File: src/rtl/mips_mc_ctrl_pkg.sv
// Shared opcodes, state and control-field encodings for the multi-cycle MIPS controller.
package mips_pkg;

  localparam logic [5:0] OP_RTYPE = 6'h00;
  localparam logic [5:0] OP_J     = 6'h02;
  localparam logic [5:0] OP_BEQ   = 6'h04;
  localparam logic [5:0] OP_ADDI  = 6'h08;
  localparam logic [5:0] OP_LW    = 6'h23;
  localparam logic [5:0] OP_SW    = 6'h2B;

  localparam int unsigned WDOG_W = 16;

  typedef enum logic [3:0] {
    ST_FETCH, ST_DECODE, ST_MEM_ADDR, ST_MEM_RD, ST_MEM_WB, ST_MEM_WR,
    ST_R_EXEC, ST_R_WB, ST_I_EXEC, ST_I_WB, ST_BRANCH, ST_JUMP, ST_TRAP
  } ctrl_state_t;

  typedef enum logic [1:0] {ALU_ADD, ALU_SUB, ALU_FUNCT, ALU_RSVD} alu_op_t;
  typedef enum logic [1:0] {SRCB_RT, SRCB_FOUR, SRCB_IMM, SRCB_IMM_SH2} alu_src_b_t;
  typedef enum logic [1:0] {PC_ALU, PC_ALUOUT, PC_JUMP, PC_RSVD} pc_src_t;
  typedef enum logic [1:0] {CAUSE_NONE, CAUSE_ILLEGAL, CAUSE_FETCH_TO, CAUSE_DATA_TO} trap_cause_t;

  // Instruction-class dispatch out of DECODE; unknown opcodes trap.
  function automatic ctrl_state_t decode_next(input logic [5:0] op);
    ctrl_state_t s;
    case (op)
      OP_LW, OP_SW: s = ST_MEM_ADDR;
      OP_RTYPE:     s = ST_R_EXEC;
      OP_BEQ:       s = ST_BRANCH;
      OP_ADDI:      s = ST_I_EXEC;
      OP_J:         s = ST_JUMP;
      default:      s = ST_TRAP;
    endcase
    return s;
  endfunction

endpackage

File: src/rtl/mips_mc_ctrl_if.sv
// Controller <-> datapath/memory signal bundle; master is the control unit.
interface mips_mc_ctrl_if;

  logic [5:0]              opcode;
  logic [5:0]              funct;
  logic                    alu_zero;
  logic                    mem_ready;
  logic                    mem_req;
  logic                    mem_write;
  logic                    iord;
  logic                    ir_write;
  logic                    pc_write;
  logic                    pc_write_cond;
  mips_pkg::pc_src_t       pc_src;
  logic                    reg_write_en;
  logic                    reg_dst;
  logic                    mem_to_reg;
  logic                    alu_src_a;
  mips_pkg::alu_src_b_t    alu_src_b;
  mips_pkg::alu_op_t       alu_op;
  logic                    trap;
  mips_pkg::trap_cause_t   trap_cause;

  modport master (
    input  opcode, funct, alu_zero, mem_ready,
    output mem_req, mem_write, iord, ir_write, pc_write, pc_write_cond, pc_src,
           reg_write_en, reg_dst, mem_to_reg, alu_src_a, alu_src_b, alu_op,
           trap, trap_cause
  );

  modport slave (
    output opcode, funct, alu_zero, mem_ready,
    input  mem_req, mem_write, iord, ir_write, pc_write, pc_write_cond, pc_src,
           reg_write_en, reg_dst, mem_to_reg, alu_src_a, alu_src_b, alu_op,
           trap, trap_cause
  );

endinterface

File: src/rtl/mips_mc_ctrl_watchdog.sv
// Memory-wait watchdog: flags the TIMEOUT_CYCLES-th consecutive cycle of req without ready.
module mips_mem_watchdog
  import mips_pkg::*;
#(
  parameter int unsigned TIMEOUT_CYCLES = 255
) (
  input  logic clk,
  input  logic rst,
  input  logic i_req,
  input  logic i_ready,
  output logic o_timeout_c
);

  logic [WDOG_W-1:0] r_cnt;
  logic              w_wait;

  assign w_wait      = i_req & ~i_ready;
  assign o_timeout_c = w_wait && (r_cnt == WDOG_W'(TIMEOUT_CYCLES - 1));

  always_ff @(posedge clk or negedge rst) begin
    if (!rst) begin
      r_cnt <= '0;
    end else if (w_wait) begin
      r_cnt <= r_cnt + WDOG_W'(1);
    end else begin
      r_cnt <= '0;
    end
  end

endmodule

File: src/rtl/mips_mc_ctrl.sv
// Multi-cycle MIPS control FSM with memory watchdog and sticky trap.
// Optional retired-instruction counter enabled by MIPS_MC_INSTR_COUNT_EN.
module mips_mc_ctrl
  import mips_pkg::*;
#(
  parameter int unsigned TIMEOUT_CYCLES = 255,
  parameter int unsigned CNT_WIDTH      = 32
) (
  input  logic           clk,
  input  logic           rst,
  mips_mc_ctrl_if.master bus
`ifdef MIPS_MC_INSTR_COUNT_EN
  ,
  output logic [CNT_WIDTH-1:0] instr_count
`endif
);

  ctrl_state_t r_state, w_state_nxt;
  trap_cause_t r_trap_cause, w_cause_nxt;
  logic        w_timeout;
  logic        w_retire;
  logic        w_unused_in;

  assign w_unused_in = ^{bus.funct, bus.alu_zero};

  mips_mem_watchdog #(.TIMEOUT_CYCLES(TIMEOUT_CYCLES)) u_wdog (
    .clk        (clk),
    .rst        (rst),
    .i_req      (bus.mem_req),
    .i_ready    (bus.mem_ready),
    .o_timeout_c(w_timeout)
  );

  always_ff @(posedge clk or negedge rst) begin
    if (!rst) begin
      r_state      <= ST_FETCH;
      r_trap_cause <= CAUSE_NONE;
    end else begin
      r_state      <= w_state_nxt;
      r_trap_cause <= w_cause_nxt;
    end
  end

  // Moore decode of the state; fetch outputs are gated so reset drops mem_req at once.
  always_comb begin
    w_state_nxt       = r_state;
    w_cause_nxt       = r_trap_cause;
    w_retire          = 1'b0;
    bus.mem_req       = 1'b0;
    bus.mem_write     = 1'b0;
    bus.iord          = 1'b0;
    bus.ir_write      = 1'b0;
    bus.pc_write      = 1'b0;
    bus.pc_write_cond = 1'b0;
    bus.pc_src        = PC_ALU;
    bus.reg_write_en  = 1'b0;
    bus.reg_dst       = 1'b0;
    bus.mem_to_reg    = 1'b0;
    bus.alu_src_a     = 1'b0;
    bus.alu_src_b     = SRCB_RT;
    bus.alu_op        = ALU_ADD;
    bus.trap          = 1'b0;
    bus.trap_cause    = r_trap_cause;

    case (r_state)
      ST_FETCH: begin
        if (rst) begin
          bus.mem_req   = 1'b1;
          bus.alu_src_b = SRCB_FOUR;
          if (bus.mem_ready) begin
            bus.ir_write = 1'b1;
            bus.pc_write = 1'b1;
            w_state_nxt  = ST_DECODE;
          end else if (w_timeout) begin
            w_state_nxt = ST_TRAP;
            w_cause_nxt = CAUSE_FETCH_TO;
          end
        end
      end
      ST_DECODE: begin
        bus.alu_src_b = SRCB_IMM_SH2;
        w_state_nxt   = decode_next(bus.opcode);
        if (w_state_nxt == ST_TRAP) w_cause_nxt = CAUSE_ILLEGAL;
      end
      ST_MEM_ADDR: begin
        bus.alu_src_a = 1'b1;
        bus.alu_src_b = SRCB_IMM;
        w_state_nxt   = (bus.opcode == OP_LW) ? ST_MEM_RD : ST_MEM_WR;
      end
      ST_MEM_RD: begin
        bus.mem_req = 1'b1;
        bus.iord    = 1'b1;
        if (bus.mem_ready) begin
          w_state_nxt = ST_MEM_WB;
        end else if (w_timeout) begin
          w_state_nxt = ST_TRAP;
          w_cause_nxt = CAUSE_DATA_TO;
        end
      end
      ST_MEM_WB: begin
        bus.reg_write_en = 1'b1;
        bus.mem_to_reg   = 1'b1;
        w_retire         = 1'b1;
        w_state_nxt      = ST_FETCH;
      end
      ST_MEM_WR: begin
        bus.mem_req   = 1'b1;
        bus.iord      = 1'b1;
        bus.mem_write = 1'b1;
        if (bus.mem_ready) begin
          w_retire    = 1'b1;
          w_state_nxt = ST_FETCH;
        end else if (w_timeout) begin
          w_state_nxt = ST_TRAP;
          w_cause_nxt = CAUSE_DATA_TO;
        end
      end
      ST_R_EXEC: begin
        bus.alu_src_a = 1'b1;
        bus.alu_op    = ALU_FUNCT;
        w_state_nxt   = ST_R_WB;
      end
      ST_R_WB: begin
        bus.reg_write_en = 1'b1;
        bus.reg_dst      = 1'b1;
        w_retire         = 1'b1;
        w_state_nxt      = ST_FETCH;
      end
      ST_I_EXEC: begin
        bus.alu_src_a = 1'b1;
        bus.alu_src_b = SRCB_IMM;
        w_state_nxt   = ST_I_WB;
      end
      ST_I_WB: begin
        bus.reg_write_en = 1'b1;
        w_retire         = 1'b1;
        w_state_nxt      = ST_FETCH;
      end
      ST_BRANCH: begin
        bus.alu_src_a     = 1'b1;
        bus.alu_op        = ALU_SUB;
        bus.pc_write_cond = 1'b1;
        bus.pc_src        = PC_ALUOUT;
        w_retire          = 1'b1;
        w_state_nxt       = ST_FETCH;
      end
      ST_JUMP: begin
        bus.pc_write = 1'b1;
        bus.pc_src   = PC_JUMP;
        w_retire     = 1'b1;
        w_state_nxt  = ST_FETCH;
      end
      ST_TRAP: begin
        bus.trap = 1'b1;
      end
      default: begin
        w_state_nxt = ST_FETCH;
      end
    endcase
  end

`ifdef MIPS_MC_INSTR_COUNT_EN
  logic [CNT_WIDTH-1:0] r_instr_count;

  always_ff @(posedge clk or negedge rst) begin
    if (!rst) begin
      r_instr_count <= '0;
    end else if (w_retire) begin
      r_instr_count <= r_instr_count + CNT_WIDTH'(1);
    end
  end

  assign instr_count = r_instr_count;
`else
  localparam int unsigned CNT_WIDTH_UNUSED = CNT_WIDTH;
  logic w_unused_retire;
  assign w_unused_retire = w_retire;
`endif

endmodule

File: src/flat_wrapper.sv
// flat-port wrapper written by rule: the top's interface ports become plain ports
module mips_mc_ctrl_flat import mips_pkg::*;
#(
  parameter int unsigned TIMEOUT_CYCLES = 255,
  parameter int unsigned CNT_WIDTH      = 32
)
  (clk, rst, bus_opcode, bus_funct, bus_alu_zero, bus_mem_ready, bus_mem_req, bus_mem_write, bus_iord, bus_ir_write, bus_pc_write, bus_pc_write_cond, bus_pc_src, bus_reg_write_en, bus_reg_dst, bus_mem_to_reg, bus_alu_src_a, bus_alu_src_b, bus_alu_op, bus_trap, bus_trap_cause);
  mips_mc_ctrl_if bus_i ();
  input  logic clk;
  input  logic rst;
  input wire logic [$bits(bus_i.opcode)-1:0] bus_opcode;
  input wire logic [$bits(bus_i.funct)-1:0] bus_funct;
  input wire logic [$bits(bus_i.alu_zero)-1:0] bus_alu_zero;
  input wire logic [$bits(bus_i.mem_ready)-1:0] bus_mem_ready;
  output wire logic [$bits(bus_i.mem_req)-1:0] bus_mem_req;
  output wire logic [$bits(bus_i.mem_write)-1:0] bus_mem_write;
  output wire logic [$bits(bus_i.iord)-1:0] bus_iord;
  output wire logic [$bits(bus_i.ir_write)-1:0] bus_ir_write;
  output wire logic [$bits(bus_i.pc_write)-1:0] bus_pc_write;
  output wire logic [$bits(bus_i.pc_write_cond)-1:0] bus_pc_write_cond;
  output wire logic [$bits(bus_i.pc_src)-1:0] bus_pc_src;
  output wire logic [$bits(bus_i.reg_write_en)-1:0] bus_reg_write_en;
  output wire logic [$bits(bus_i.reg_dst)-1:0] bus_reg_dst;
  output wire logic [$bits(bus_i.mem_to_reg)-1:0] bus_mem_to_reg;
  output wire logic [$bits(bus_i.alu_src_a)-1:0] bus_alu_src_a;
  output wire logic [$bits(bus_i.alu_src_b)-1:0] bus_alu_src_b;
  output wire logic [$bits(bus_i.alu_op)-1:0] bus_alu_op;
  output wire logic [$bits(bus_i.trap)-1:0] bus_trap;
  output wire logic [$bits(bus_i.trap_cause)-1:0] bus_trap_cause;
  assign bus_i.opcode = bus_opcode;
  assign bus_i.funct = bus_funct;
  assign bus_i.alu_zero = bus_alu_zero;
  assign bus_i.mem_ready = bus_mem_ready;
  assign bus_mem_req = bus_i.mem_req;
  assign bus_mem_write = bus_i.mem_write;
  assign bus_iord = bus_i.iord;
  assign bus_ir_write = bus_i.ir_write;
  assign bus_pc_write = bus_i.pc_write;
  assign bus_pc_write_cond = bus_i.pc_write_cond;
  assign bus_pc_src = bus_i.pc_src;
  assign bus_reg_write_en = bus_i.reg_write_en;
  assign bus_reg_dst = bus_i.reg_dst;
  assign bus_mem_to_reg = bus_i.mem_to_reg;
  assign bus_alu_src_a = bus_i.alu_src_a;
  assign bus_alu_src_b = bus_i.alu_src_b;
  assign bus_alu_op = bus_i.alu_op;
  assign bus_trap = bus_i.trap;
  assign bus_trap_cause = bus_i.trap_cause;
  mips_mc_ctrl #(.TIMEOUT_CYCLES(TIMEOUT_CYCLES), .CNT_WIDTH(CNT_WIDTH)) u_core (.clk(clk), .rst(rst), .bus(bus_i));
endmodule
File: config.mk
export PLATFORM = asap7
export DESIGN_NAME = mips_mc_ctrl_flat
export DESIGN_NICKNAME = d
export VERILOG_FILES = /design/src/rtl/mips_mc_ctrl_pkg.sv /design/src/rtl/mips_mc_ctrl_if.sv /design/src/rtl/mips_mc_ctrl_watchdog.sv /design/src/rtl/mips_mc_ctrl.sv /design/src/flat_wrapper.sv
export SDC_FILE = /design/constraint.sdc
export NUM_CORES = 1
export LEC_CHECK = 0
export ABC_AREA = 1
export BUFFER_PORTS_ARGS = -buffer_cell BUFx2_ASAP7_75t_R
export CAP_MARGIN = 40
export CORE_MARGIN = 2.5
export CORE_UTILIZATION = 38
export CORNER = WC
export CTS_CLUSTER_DIAMETER = 25
export DETAILED_ROUTE_END_ITERATION = 8
export GPL_ROUTABILITY_DRIVEN = 0
export GPL_TIMING_DRIVEN = 0
export SLEW_MARGIN = 15
export SYNTH_ARGS = -nofsm -noshare
export SYNTH_HDL_FRONTEND = slang
export SYNTH_SLANG_ARGS = --single-unit
File: constraint.sdc
# times in ps, capacitances in fF
create_clock -name clk -period 1130 [get_ports clk]
set_clock_uncertainty 10 [all_clocks]
set_input_delay 0 -clock clk [delete_from_list [all_inputs] [get_ports clk]]
set_output_delay 0 -clock clk [all_outputs]
set_load 1 [all_outputs]
== Yosys cells after proc, flatten, opt, wreduce, memory -nomap -nowiden ==
Index checks and enable logic that the tools add are counted.

* Add/sub/neg operators: 1
* Equal/unequal tests: 25
* Mux-type cells: 35
* Bitwise operators: 3
* Reductions and logical operators: 11

{| class="wikitable"
|+ Operators with widths
! kind !! count
|-
| one-hot mux 4 bit (8 select lines) || 1
|-
| == test 4 bit, second input constant || 6
|-
| 2-to-1 mux 4 bit || 6
|-
| one-hot mux 4 bit (5 select lines) || 1
|-
| adder 16 x 1 -> 16 bit, second input constant || 1
|-
| == test 16 x 8 -> 1 bit, second input constant || 1
|-
| == test 4 x 3 -> 1 bit, second input constant || 4
|-
| 2-to-1 mux 16 bit || 1
|-
| 2-to-1 mux 1 bit || 13
|-
| == test 6 bit, second input constant || 2
|-
| 2-to-1 mux 2 bit || 6
|-
| one-hot mux 2 bit (3 select lines) || 2
|-
| == test 4 x 2 -> 1 bit, second input constant || 2
|-
| != test 2 bit, second input constant || 4
|-
| one-hot mux 2 bit (2 select lines) || 2
|-
| AND reduction 7 bit || 1
|-
| == test 6 x 2 -> 1 bit, second input constant || 1
|-
| == test 6 x 3 -> 1 bit, second input constant || 1
|-
| == test 6 x 4 -> 1 bit, second input constant || 1
|-
| logical NOT 6 bit || 1
|-
| OR reduction 2 bit || 3
|-
| == test 4 x 1 -> 1 bit, second input constant || 1
|-
| logical NOT 4 bit || 1
|-
| != test 2 x 1 -> 1 bit, second input constant || 2
|-
| other kinds (9) || 11
|}

* Register bits: 22
* Input bits: 16
* Output and inout bits: 19
* Logic and storage cells: 78

== Depth between registers and ports, before layout ==
Gate-level depths: netlist of run 1.

* Word-level depth: 9
* Depth in mapped cells: 9
* Depth with buffers taken out: 9

== Hierarchy ==
Synthesis of run 1 repeated with hierarchy kept, for this count alone.

* Cell total of the unflattened synthesis: 233
* Area total of the unflattened synthesis: 27.629 um2

{| class="wikitable"
|+ By module, submodules not included
! module !! times used !! cells each !! area an instance (um2) !! seq. area each (um2)
|-
| mips_mem_watchdog || 1 || 113 || 14.770 || 6.065
|-
| mips_mc_ctrl || 1 || 120 || 12.860 || 2.274
|}

== Worst setup path before layout of run 1 ==
No wires, ideal clock.

* Kind: register to register
* Start: reg u_core.u_wdog.r_cnt[0]
* End: reg u_core.u_wdog.r_cnt[10]
* Setup time: 33.3 ps
* Arrival: 379.0 ps
* Required time: 1086.7 ps
* Path slack: 707.8 ps
* Stages on the path, launching flop included: 8
* Buffers on the path: 1
* Clock period less this slack: 422.2 ps
* Path through: DFFASRHQNx1 NOR2x1 AND2x2 NAND2x1 NOR2x1 NAND2x1 OA211x2 BUFx2

* Cells in the longest elaborated chain, start to end: 2

{| class="wikitable"
|+ Ends and longest elaborated chain
! what !! line !! text
|-
| start: declaration || mips_mc_ctrl_watchdog.sv:14 || <nowiki>logic [WDOG_W-1:0] r_cnt;</nowiki>
|-
| start signal: assignment || mips_mc_ctrl_watchdog.sv:24 || <nowiki>r_cnt <= r_cnt + WDOG_W'(1);</nowiki>
|-
| adder 16 x 1 -> 16 bit || mips_mc_ctrl_watchdog.sv:24 ||
|-
| 2-to-1 mux 16 bit || mips_mc_ctrl_watchdog.sv:23 || <nowiki>end else if (w_wait) begin</nowiki>
|}

Every way passes these cells.
A chain may end at the register's enable or synchronous reset.

== Worst setup path after layout of run 1 ==
Ends and elaborated chain as after synthesis.

==> results of run 1 <==
==> logic make-up after synthesis <==
logic type                synth area share [%]
and+or+nand+nor                          41.27
buffers and inverters                    9.282
AOI/OAI and AO/OA                        16.46
DFF                                      31.60
xor gates and xnor gates                 1.215
other                                   0.1657
==> layer usage <==
layer / track usage (%) / vias to the layer above
M6: 0 / 0
M5: 1.018 / 0
M7: 0 / -
M2: 8.863 / 1072
M1: - / 808
M3: 7.828 / 61
M4: 1.043 / 17
==> placed cells by master, fill, tap and decap left out, types with 7 or more instances in the layout <==
| master | instances |
|---|---|
| AND2x2 | 16 |
| AND3x1 | 18 |
| OR3x1 | 8 |
| NAND3x1 | 7 |
| AO21x1 | 11 |
| BUFx2 | 45 |
| INVx1 | 35 |
| NAND2x1 | 22 |
| OA21x2 | 8 |
| DFFASRHQNx1 | 22 |
| NOR2x1 | 19 |
| TIEHIx1 | 22 |
| OAI21x1 | 11 |
==> power groups by stage <==
stage | clock network (uW) | registers, uW | logic (uW)
6_report | 7.32 | 16.5 | 43.1
5_1_grt | 8.25 | 16.7 | 45.8
4_1_cts | 7.74 | 16.6 | 43.7
3_5_place_dp | 0 | 17.0 | 42.3
3_3_place_gp | 0 | 16.9 | 42.2
2_1_floorplan | 0 | 16.7 | 33.2
==> through the flow <==
step                      std cells  setup slack, ps  total power, uW
final                           340            661.6            66.94
after global routing            340            635.4            70.77
after CTS                       340            657.3            67.96
after detailed placement        328            665.7            59.24
after global placement          328            666.4            59.08
after floorplan                 242            707.8            49.94
==> state kept, by name, summed over array words and instances (netlist names) <==
register / flops
u_core.u_wdog.r_cnt: 16
u_core.r_state: 4
u_core.bus.trap_cause: 2
==> worst min path at each step <==
stage,from,end,slack (ps),depth (start not counted)
global route,bus_opcode[2],u_core.r_state[1],4,5
global placement,rst,u_core.u_wdog.r_cnt[0],30,1
finish,bus_opcode[2],u_core.r_state[1],9,5
floorplan,rst,u_core.bus.trap_cause[0],-38,0
detailed placement,rst,u_core.u_wdog.r_cnt[0],32,1
CTS,bus_opcode[2],u_core.r_state[1],4,5
==> cells in the mapped netlist, types with 4 or more instances <==
master | instances | share of area, %
NOR2x1 | 19 | 6.3
NAND3x1 | 7 | 4.3
AND2x2 | 16 | 5.3
INVx1 | 35 | 5.8
AND3x1 | 18 | 6.0
AND4x1 | 4 | 1.5
OA21x2 | 8 | 3.1
AO21x1 | 11 | 3.6
OAI21x1 | 11 | 4.9
NAND2x1 | 22 | 7.3
DFFASRHQNx1 | 22 | 32
AOI21x1 | 4 | 1.8
NOR2x2 | 6 | 3.3
OR3x1 | 8 | 2.7
BUFx2 | 7 | 1.9
==> what timing repair did <==
item                                    4_1_cts  5_1_grt
hold buffers                                  9        0
endpoints found under the setup margin        0        0
hold endpoints to repair                     26        0
==> layout make-up <==
type / count / area share (%)
Inverter: 39 / 5.634
Tie cell: 22 / 3.023
Multi-Input combinational cell: 151 / 48.88
Buffer: 8 / 2.061
Clock buffer: 3 / 0.6871
Tap cell: 60 / 5.497
Timing Repair Buffer: 35 / 8.017
Sequential cell: 22 / 26.20
==> worst max-delay path, stage by stage (launching register included) <==
cell and delay (ps):
DFFASRHQNx1 127, NOR2x1 53, AND2x2 54, NAND2x1 36, NOR2x1 45, NAND2x1 48, OA211x2 47, BUFx2 26
==> impl_results.md, run 1 <==
- Synth Instances: approximately 220
- Post-synthesis cell type count: 30
- Net switching power: 31.57 uW
- Final ANT Viol Nets: 0
- Worst-skew pair later-pin latency: 71 ps
- Die area: 177.8 um^2
- Post-synthesis sequential area ratio: 31.60%
- Max Freq: 2135 MHz
- Final Util: 47.56%
- Pin count of the biggest net entering global routing: 23
- DRC viols: 0
- Power Density: 2103 nW/um^2
- Port bufs: 26
- Starting Density: 39.43%
- Crit share post-route: 41.45%
- Placed inst area: 30.95 um^2
- R2r startpoint: u_core.u_wdog.r_cnt[0]
- Reg2reg setup slack: 662 ps
- H-tree levels: 1
- Synth Cell Area: roughly 26 um^2
- Clock power frac: 10.9%
- Hold Path Class: input port to flip-flop
- Final nets: 298
- M4 WL post-DR: between 30 and 40 um
- Final Setup Violations: 0
- Worst-path clk slew: 53 ps
- Register area: approximately 8.3 um^2
- Unrepaired setup endpoints after global routing: false
- Max-slew headroom: 52.29%
- Top Layer Used: M5
- Tmin final: 468.4 ps
- Worst-margin pin slew: between 150 and 200 ps
- Max-slew violations: 0
- # rows: 30
- Critical path arrival: 505 ps
- Finished Cell Area: 31.83 um^2
- GRT Resource Usage Total: 3.891%
- Global route overflow: 0
- Syn-to-layout area delta: 20.61%
- Synth async-reset ratio: 100.0%
- Worst r2r dst: u_core.u_wdog.r_cnt[10]
- Share of post-route cells with drive strength above 1: 31.43%
- Clk root buf: BUFx2
- Worst vdd ir: 542.7 uV
- Detailed-route vias per instance: 5.759
- Post-Route WL: about 550 um
- Static Leak: 0.3503 uW
- Diode count: 0
- Boundary Pins: 35
- Vias post-DR: 1958
- M2 WL: 232 um
- Post-synthesis average cell area: 0.1194 um^2
- Worst Setup End Kind: flip-flop
- TNS Setup: 0 ps
- Switching part of the total power: between 40 and 50%
- Total CTS buffers: 3
- First-pass GRT wire length: 920 um
- Post_cts resized: 0
- Maxcap violations: 0
- Crit path launch: u_core.u_wdog.r_cnt[0]
- Pint: 35.02 uW
- 1st-pass router iterations: 3
- Crit path to: u_core.u_wdog.r_cnt[10]
- Yosys reg bits: 22
- M3 WL post-DR: 268 um
- Longest Clk Path Bufs: 2
- Die W: 13.33 um
- CTS tree: built
- WL/cell: around 1.6 um
- Final hold vios: 0
- Yosys warning total: 1
- Die H: 13.33 um
- R2R cell count: 7
- Fill count: 403
- Required @ worst endpoint: 1167 ps
- Comb power frac: 64.4%
- Sink Count: 22
- Postcts setup bufs: 0
- Crit start category: flip-flop
- Hold slack final: 8.610 ps
- Status: finished clean
- HPWL Detailed: 450.3 um
- Multi-input combinational cell area: 15.56 um^2
- Synth Flop Type: DFFASRHQNx1
- Crit path kind: flip-flop to flip-flop
- Vias in the first global route: 1870
- Seq pwr share: 24.7%
- Core area: roughly 67 um^2
- Initial DRC Count: 39
- Crit-path max FO: 6
No activity file was read; power rests on OpenSTA's default activity.
==> run 2, diff against run 1 <==
==> constraint.sdc (replaced) <==
# times in ps, capacitances in fF
create_clock -name clk -period 400 [get_ports clk]
set_clock_uncertainty 10 [all_clocks]
set_input_delay 0 -clock clk [delete_from_list [all_inputs] [get_ports clk]]
set_output_delay 0 -clock clk [all_outputs]
set_load 1 [all_outputs]
==> run 2 against run 1 <==
Net effect: the run now ends with negative setup slack unresolved; routed wire length grew 8.0%; via count is 9.9% higher; worst setup slack worse by 690 ps; power increased to 3.5 times the previous value; non-clock buffer count up 39; critical path depth increased by 2; sequential power increased to 2.7 times the previous value; worst hold slack worse by 6.3 ps; sequential share of layout area fell by 3.5 points; die area stayed put; final area grew 15%; critical path type unchanged; largest cell class unchanged; highest routed layer unchanged.
==> impl_results.md, run 2 (synthesis results as in run 1) <==
- Max-slew violations: 0
- Worst vdd ir: roughly 2000 uV
- First-pass GRT wire length: ~950 um
- Unrepaired setup endpoints after global routing: true
- Top reg by flops: u_core.u_wdog.r_cnt
- Static Leak: ~0.47 uW
- Vias in the first global route: roughly 2.0k
- Crit start category: flip-flop
- Placed inst area: 31.13 um^2
- H-tree levels: 1
- Pin count of the biggest net entering global routing: 23
- Placed Instances: 328
- Crit share post-route: 107.4%
- Critical path arrival: 469 ps
- GRT Resource Usage Total: 4.055%
- Final Util: 54.81%
- Crit-path max FO: 6
- Leading cell types in the layout, fill and taps excluded: 56 x BUFx2, 27 x INVx1, 22 x DFFASRHQNx1, 22 x TIEHIx1, 21 x BUFx3
- Total CTS buffers: 3
- CTS tree: built
- 1st-pass router iterations: 4
- Largest register FFs: 16
- Tmin final: 429.5 ps
- CP cell instances: BUFx3 > AND2x4 > NAND2x2 > NAND2x2 > NOR2x2 > NOR2x2 > BUFx6f > OA21x2 > OA21x2
- Detailed-route vias per instance: 5.661
- Place WS: -43.91 ps
- Port bufs: 26
- Final hold vios: 0
- Worst-skew pair later-pin latency: about 73 ps
- Hold Path Class: input port to flip-flop
- WL/cell: 1.563 um
- Power Density: 6313 nW/um^2
- Final Setup Violations: 22
- Most common cell after layout, fill and taps aside: BUFx2
- Final nets: 337
- Final ANT Viol Nets: 0
- Buf/Inv on CP: 2
- Post-Route WL: 594 um
- Crit path kind: flip-flop to flip-flop
- Sink Count: 22
- Global route overflow: 0
- CP delay by family, top: simple AND/OR/NAND/NOR gates
- Hold slack final: 2.317 ps
- Required @ worst endpoint: 439 ps
- Core area: about 67 um^2
- # rows: 30
- Clk root buf: BUFx2
- Critical-path top delay cell: DFFASRHQNx1
- Worst Setup End Kind: flip-flop
- Longest Clk Path Bufs: 2
- Failing checks: negative setup slack
- Share of post-route cells with drive strength above 1: 46.25%
- Diode count: 0
- Biggest cell delay along the critical path: between 100 and 150 ps
- Boundary Pins: 35
- Worst-margin pin slew: 148.7 ps
- Fill count: 408
- Vias post-DR: 2151
- Non-Filler Instances: 380
- Starting Density: 39.43%
- Maxcap violations: 0
- Die H: 13.33 um
- Max Freq: 2328 MHz
- Status: complete, but fails checks
- Syn-to-layout area delta: 39.00%
- Initial DRC Count: 51
- Die W: 13.33 um
- Die area: 177.8 um^2
- Finished Cell Area: 36.68 um^2
- Crit path setup slack, layout: -29.52 ps
- HPWL Detailed: ~440 um
- DRC viols: 0
- Worst-path clk slew: 61 ps
- Max-slew headroom: 53.53%
==> run 2: cell types whose count changed in the layout (fill, tap and decap cells not counted), moves of 3 or more <==
cell	before	now
BUFx2	45	56
BUFx3	0	21
NOR2x2	6	11
AND2x4	1	4
INVx3	0	3
AND2x2	16	13
BUFx6f	1	7
INVx2	3	9
INVx1	35	27
NAND2x2	3	8
NAND2x1	22	17
NOR2x1	19	14
==> run 2: worst paths after layout <==
check | start | to | slack (ps) | depth (start not counted)
setup / recovery | u_core.r_state[2] | u_core.u_wdog.r_cnt[13] | -30 | 9
hold / removal | bus_opcode[2] | u_core.r_state[1] | 2 | 5
setup reg to reg | u_core.r_state[2] | u_core.u_wdog.r_cnt[13] | -30 | 9
hold reg to reg | u_core.bus.trap_cause[1] | u_core.bus.trap_cause[1] | 82 | 3
max in group asynchronous | rst | u_core.u_wdog.r_cnt[11] | 318 | 4
min in group asynchronous | rst | u_core.u_wdog.r_cnt[1] | 14 | 4
==> run 2: tightest hold or removal path: stages <==
cell and delay (ps):
BUFx2 30, AND4x1 28, NOR2x1 16, OA21x2 33, OAI21x1 11
==> run 2: where the power goes <==
group          total (uW)  switching [uW]  internal [uW]
clock network        23.5            16.5           6.98
registers            44.3            4.57           39.7
logic                 164            82.5           80.8
==> run 2: metal layers <==
metal  vias to the layer above  track usage (%)  routed length [um]
M1                         887                -                   -
M2                        1177            9.264                 252
M3                          70            8.333                 299
M4                          17           0.7545                  28
M5                           0            1.131                  14
M6                           0                0                   0
M7                           -                0                   0
==> run 2: per-stage QoR <==
stage	TNS, ps	total power [uW]
6_report	-185.9	231.6
3_5_place_dp	-366.9	166.0
2_1_floorplan	-19.34	140.7
3_3_place_gp	-343.6	165.7
4_1_cts	-122.8	219.6
5_1_grt	-460.8	242.9
==> run 2: layout make-up <==
class                      instances  area, um^2  area share (%)
buffer                             6      0.5103           1.391
clock buffer                       3      0.2187          0.5962
clock inverter                     1     0.07290          0.1987
inverter                          39       1.939           5.286
multi-input combinational        151       16.56           45.15
sequential                        22       8.340           22.73
tap                               60       1.750           4.769
tie                               22      0.9623           2.623
timing repair buffer              76       6.328           17.25
==> run 2: timing repair <==
item | CTS | global route
endpoints found under the setup margin | 29 | 29
hold buffers | 8 | 0
setup buffers | 27 | 14
gates resized for setup | 30 | 15
cloned | 1 | 0
pin swaps | 11 | 7
endpoints found under the hold margin | 25 | 0
==> run 3, diff against run 2 <==
--- a/config.mk
+++ b/config.mk
@@ -8,6 +8,8 @@
 export ABC_AREA = 1
 export BUFFER_PORTS_ARGS = -buffer_cell BUFx2_ASAP7_75t_R
 export CAP_MARGIN = 40
+export CELL_PAD_IN_SITES_DETAIL_PLACEMENT = 1
+export CELL_PAD_IN_SITES_GLOBAL_PLACEMENT = 1
 export CORE_MARGIN = 2.5
 export CORE_UTILIZATION = 38
 export CORNER = WC
@@ -15,6 +17,7 @@
 export DETAILED_ROUTE_END_ITERATION = 8
 export GPL_ROUTABILITY_DRIVEN = 0
 export GPL_TIMING_DRIVEN = 0
+export PLACE_DENSITY_LB_ADDON = 0.1
 export SLEW_MARGIN = 15
 export SYNTH_ARGS = -nofsm -noshare
 export SYNTH_HDL_FRONTEND = slang
==> run 3 against run 2 <==
Net effect: the run still ends with negative setup slack unresolved; count of clock-buffer cells in the layout rose by 1; register-to-register slack worse by 3 ps; power rose by 6.8%; sequential power barely moved; critical path depth stayed put; via count increased by 6.3%.
==> impl_results.md, run 3 (synthesis results as in run 1) <==
- Longest Clk Path Bufs: 2
- Clk root buf: BUFx2
- Worst vdd ir: 2180 uV
- Vias in the first global route: 2203
- Syn-to-layout area delta: 40.00%
- Crit path setup slack, layout: -32.16 ps
- Port bufs: 26
- Global route overflow: 0
- Top reg by flops: u_core.u_wdog.r_cnt
- Power Density: roughly 6700 nW/um^2
- Worst-margin pin slew: 166.7 ps
- Non-Filler Instances: 385
- Final nets: 342
- Max-slew headroom: 47.91%
- WL/cell: 1.878 um
- Die area: around 180 um^2
- Die H: 13.33 um
- H-tree levels: 1
- Boundary Pins: 35
- Static Leak: 0.4761 uW
- Starting Density: 39.43%
- DRC viols: 0
- 1st-pass router iterations: 2
- Crit-path max FO: 8
- CTS tree: built
- Final ANT Viol Nets: 0
- Register area: ~8.3 um^2
- GRT Resource Usage Total: ~4.6%
- Largest register FFs: 16
- Total power: 247.3 uW
- Post-Route WL: 723 um
- # rows: 30
- Hold Path Class: input port to flip-flop
- Final Setup Violations: 24
- Final hold vios: 0
- Maxcap violations: 0
- Crit share post-route: 108.0%
- Worst-path clk slew: around 63 ps
- Crit path kind: flip-flop to flip-flop
- Die W: 13.33 um
- Max Freq: about 2300 MHz
- Leading cell types in the layout, fill and taps excluded: 66 x BUFx2, 27 x INVx1, 22 x DFFASRHQNx1, 22 x TIEHIx1, 18 x NAND2x1
- Crit start category: flip-flop
- Initial DRC Count: 23
- TNS Setup: -358.0 ps
- Core area: 66.92 um^2
- Diode count: 0
- Place WS: -47.17 ps
- Pin count of the biggest net entering global routing: 23
- Total CTS buffers: 3
- Worst Setup End Kind: flip-flop
- Critical path arrival: 471 ps
- Unrepaired setup endpoints after global routing: true
- HPWL Detailed: between 500 and 600 um
- Detailed-route vias per instance: 5.940
- Required @ worst endpoint: 439 ps
- First-pass GRT wire length: 1098 um
- Placed Instances: around 330
- Worst-skew pair later-pin latency: 73 ps
- Tmin final: 432.2 ps
- Failing checks: negative setup slack
- Vias post-DR: 2287
- Max-slew violations: 0
- Status: complete, but fails checks
- Most common cell after layout, fill and taps aside: BUFx2
- Share of post-route cells with drive strength above 1: 46.15%
- Fill count: 529
- Sink Count: 22
- Multi-input combinational cell area: 16.33 um^2
run 3: path summary, 6_finish.rpt:
kind / start / to / slack [ps] / depth (start not counted)
worst max-delay path: u_core.r_state[2] / u_core.u_wdog.r_cnt[13] / -32 / 9
min in group asynchronous: rst / u_core.r_state[3] / 14 / 4
max in group asynchronous: rst / u_core.u_wdog.r_cnt[15] / 311 / 4
worst max register to register: u_core.r_state[2] / u_core.u_wdog.r_cnt[13] / -32 / 9
worst min register to register: u_core.bus.trap_cause[1] / u_core.bus.trap_cause[1] / 83 / 3
worst min-delay path: bus_opcode[5] / u_core.r_state[2] / 12 / 6
run 3: worst max-delay path, cell delays in order (launching register included):
cell	delay, ps
DFFASRHQNx1	114
BUFx3	38
AND2x4	38
NAND2x2	20
NAND2x2	25
NOR2x2	27
NOR2x2	29
BUFx6f	37
OA21x2	33
OA21x2	31
run 3: cell type report:
| class | instances | area share (%) |
|---|---|---|
| Tie cell | 22 | 2.605 |
| Tap cell | 60 | 4.736 |
| Clock buffer | 4 | 1.066 |
| Inverter | 39 | 5.288 |
| Buffer | 6 | 1.381 |
| Multi-Input combinational cell | 151 | 44.20 |
| Timing Repair Buffer | 81 | 18.15 |
| Sequential cell | 22 | 22.57 |
run 3: where the power goes:
part	total (uW)	internal, uW	switching [uW]
sequential	44.1	39.7	4.41
combinational	174	87.4	86.1
clock	29.3	12.7	16.6
run 3: repair_timing:
item,CTS,global route
hold buffers,9,0
endpoints found under the hold margin,26,0
pin swaps,12,14
resized for setup,23,20
setup buffers,31,15
setup endpoints to repair,30,31
run 3: stage by stage:
step | utilization, % | cell area, um^2 | hold slack [ps]
after floorplan | - | 27.48 | -38.25
after global placement | 46.51 | 31.13 | 30.79
after detailed placement | 46.51 | 31.13 | 31.58
after CTS | 52.90 | 35.40 | 7.177
after global routing | 55.21 | 36.95 | 13.88
final | 55.21 | 36.95 | 11.59
run 3: per-layer routing:
metal | wire [um] | GRT usage [%] | up-vias
M1 | - | - | 897
M7 | 0 | 0 | -
M6 | 0 | 0 | 0
M4 | 46 | 1.065 | 19
M2 | 290 | 10.50 | 1284
M5 | 20 | 1.063 | 0
M3 | 365 | 9.663 | 87
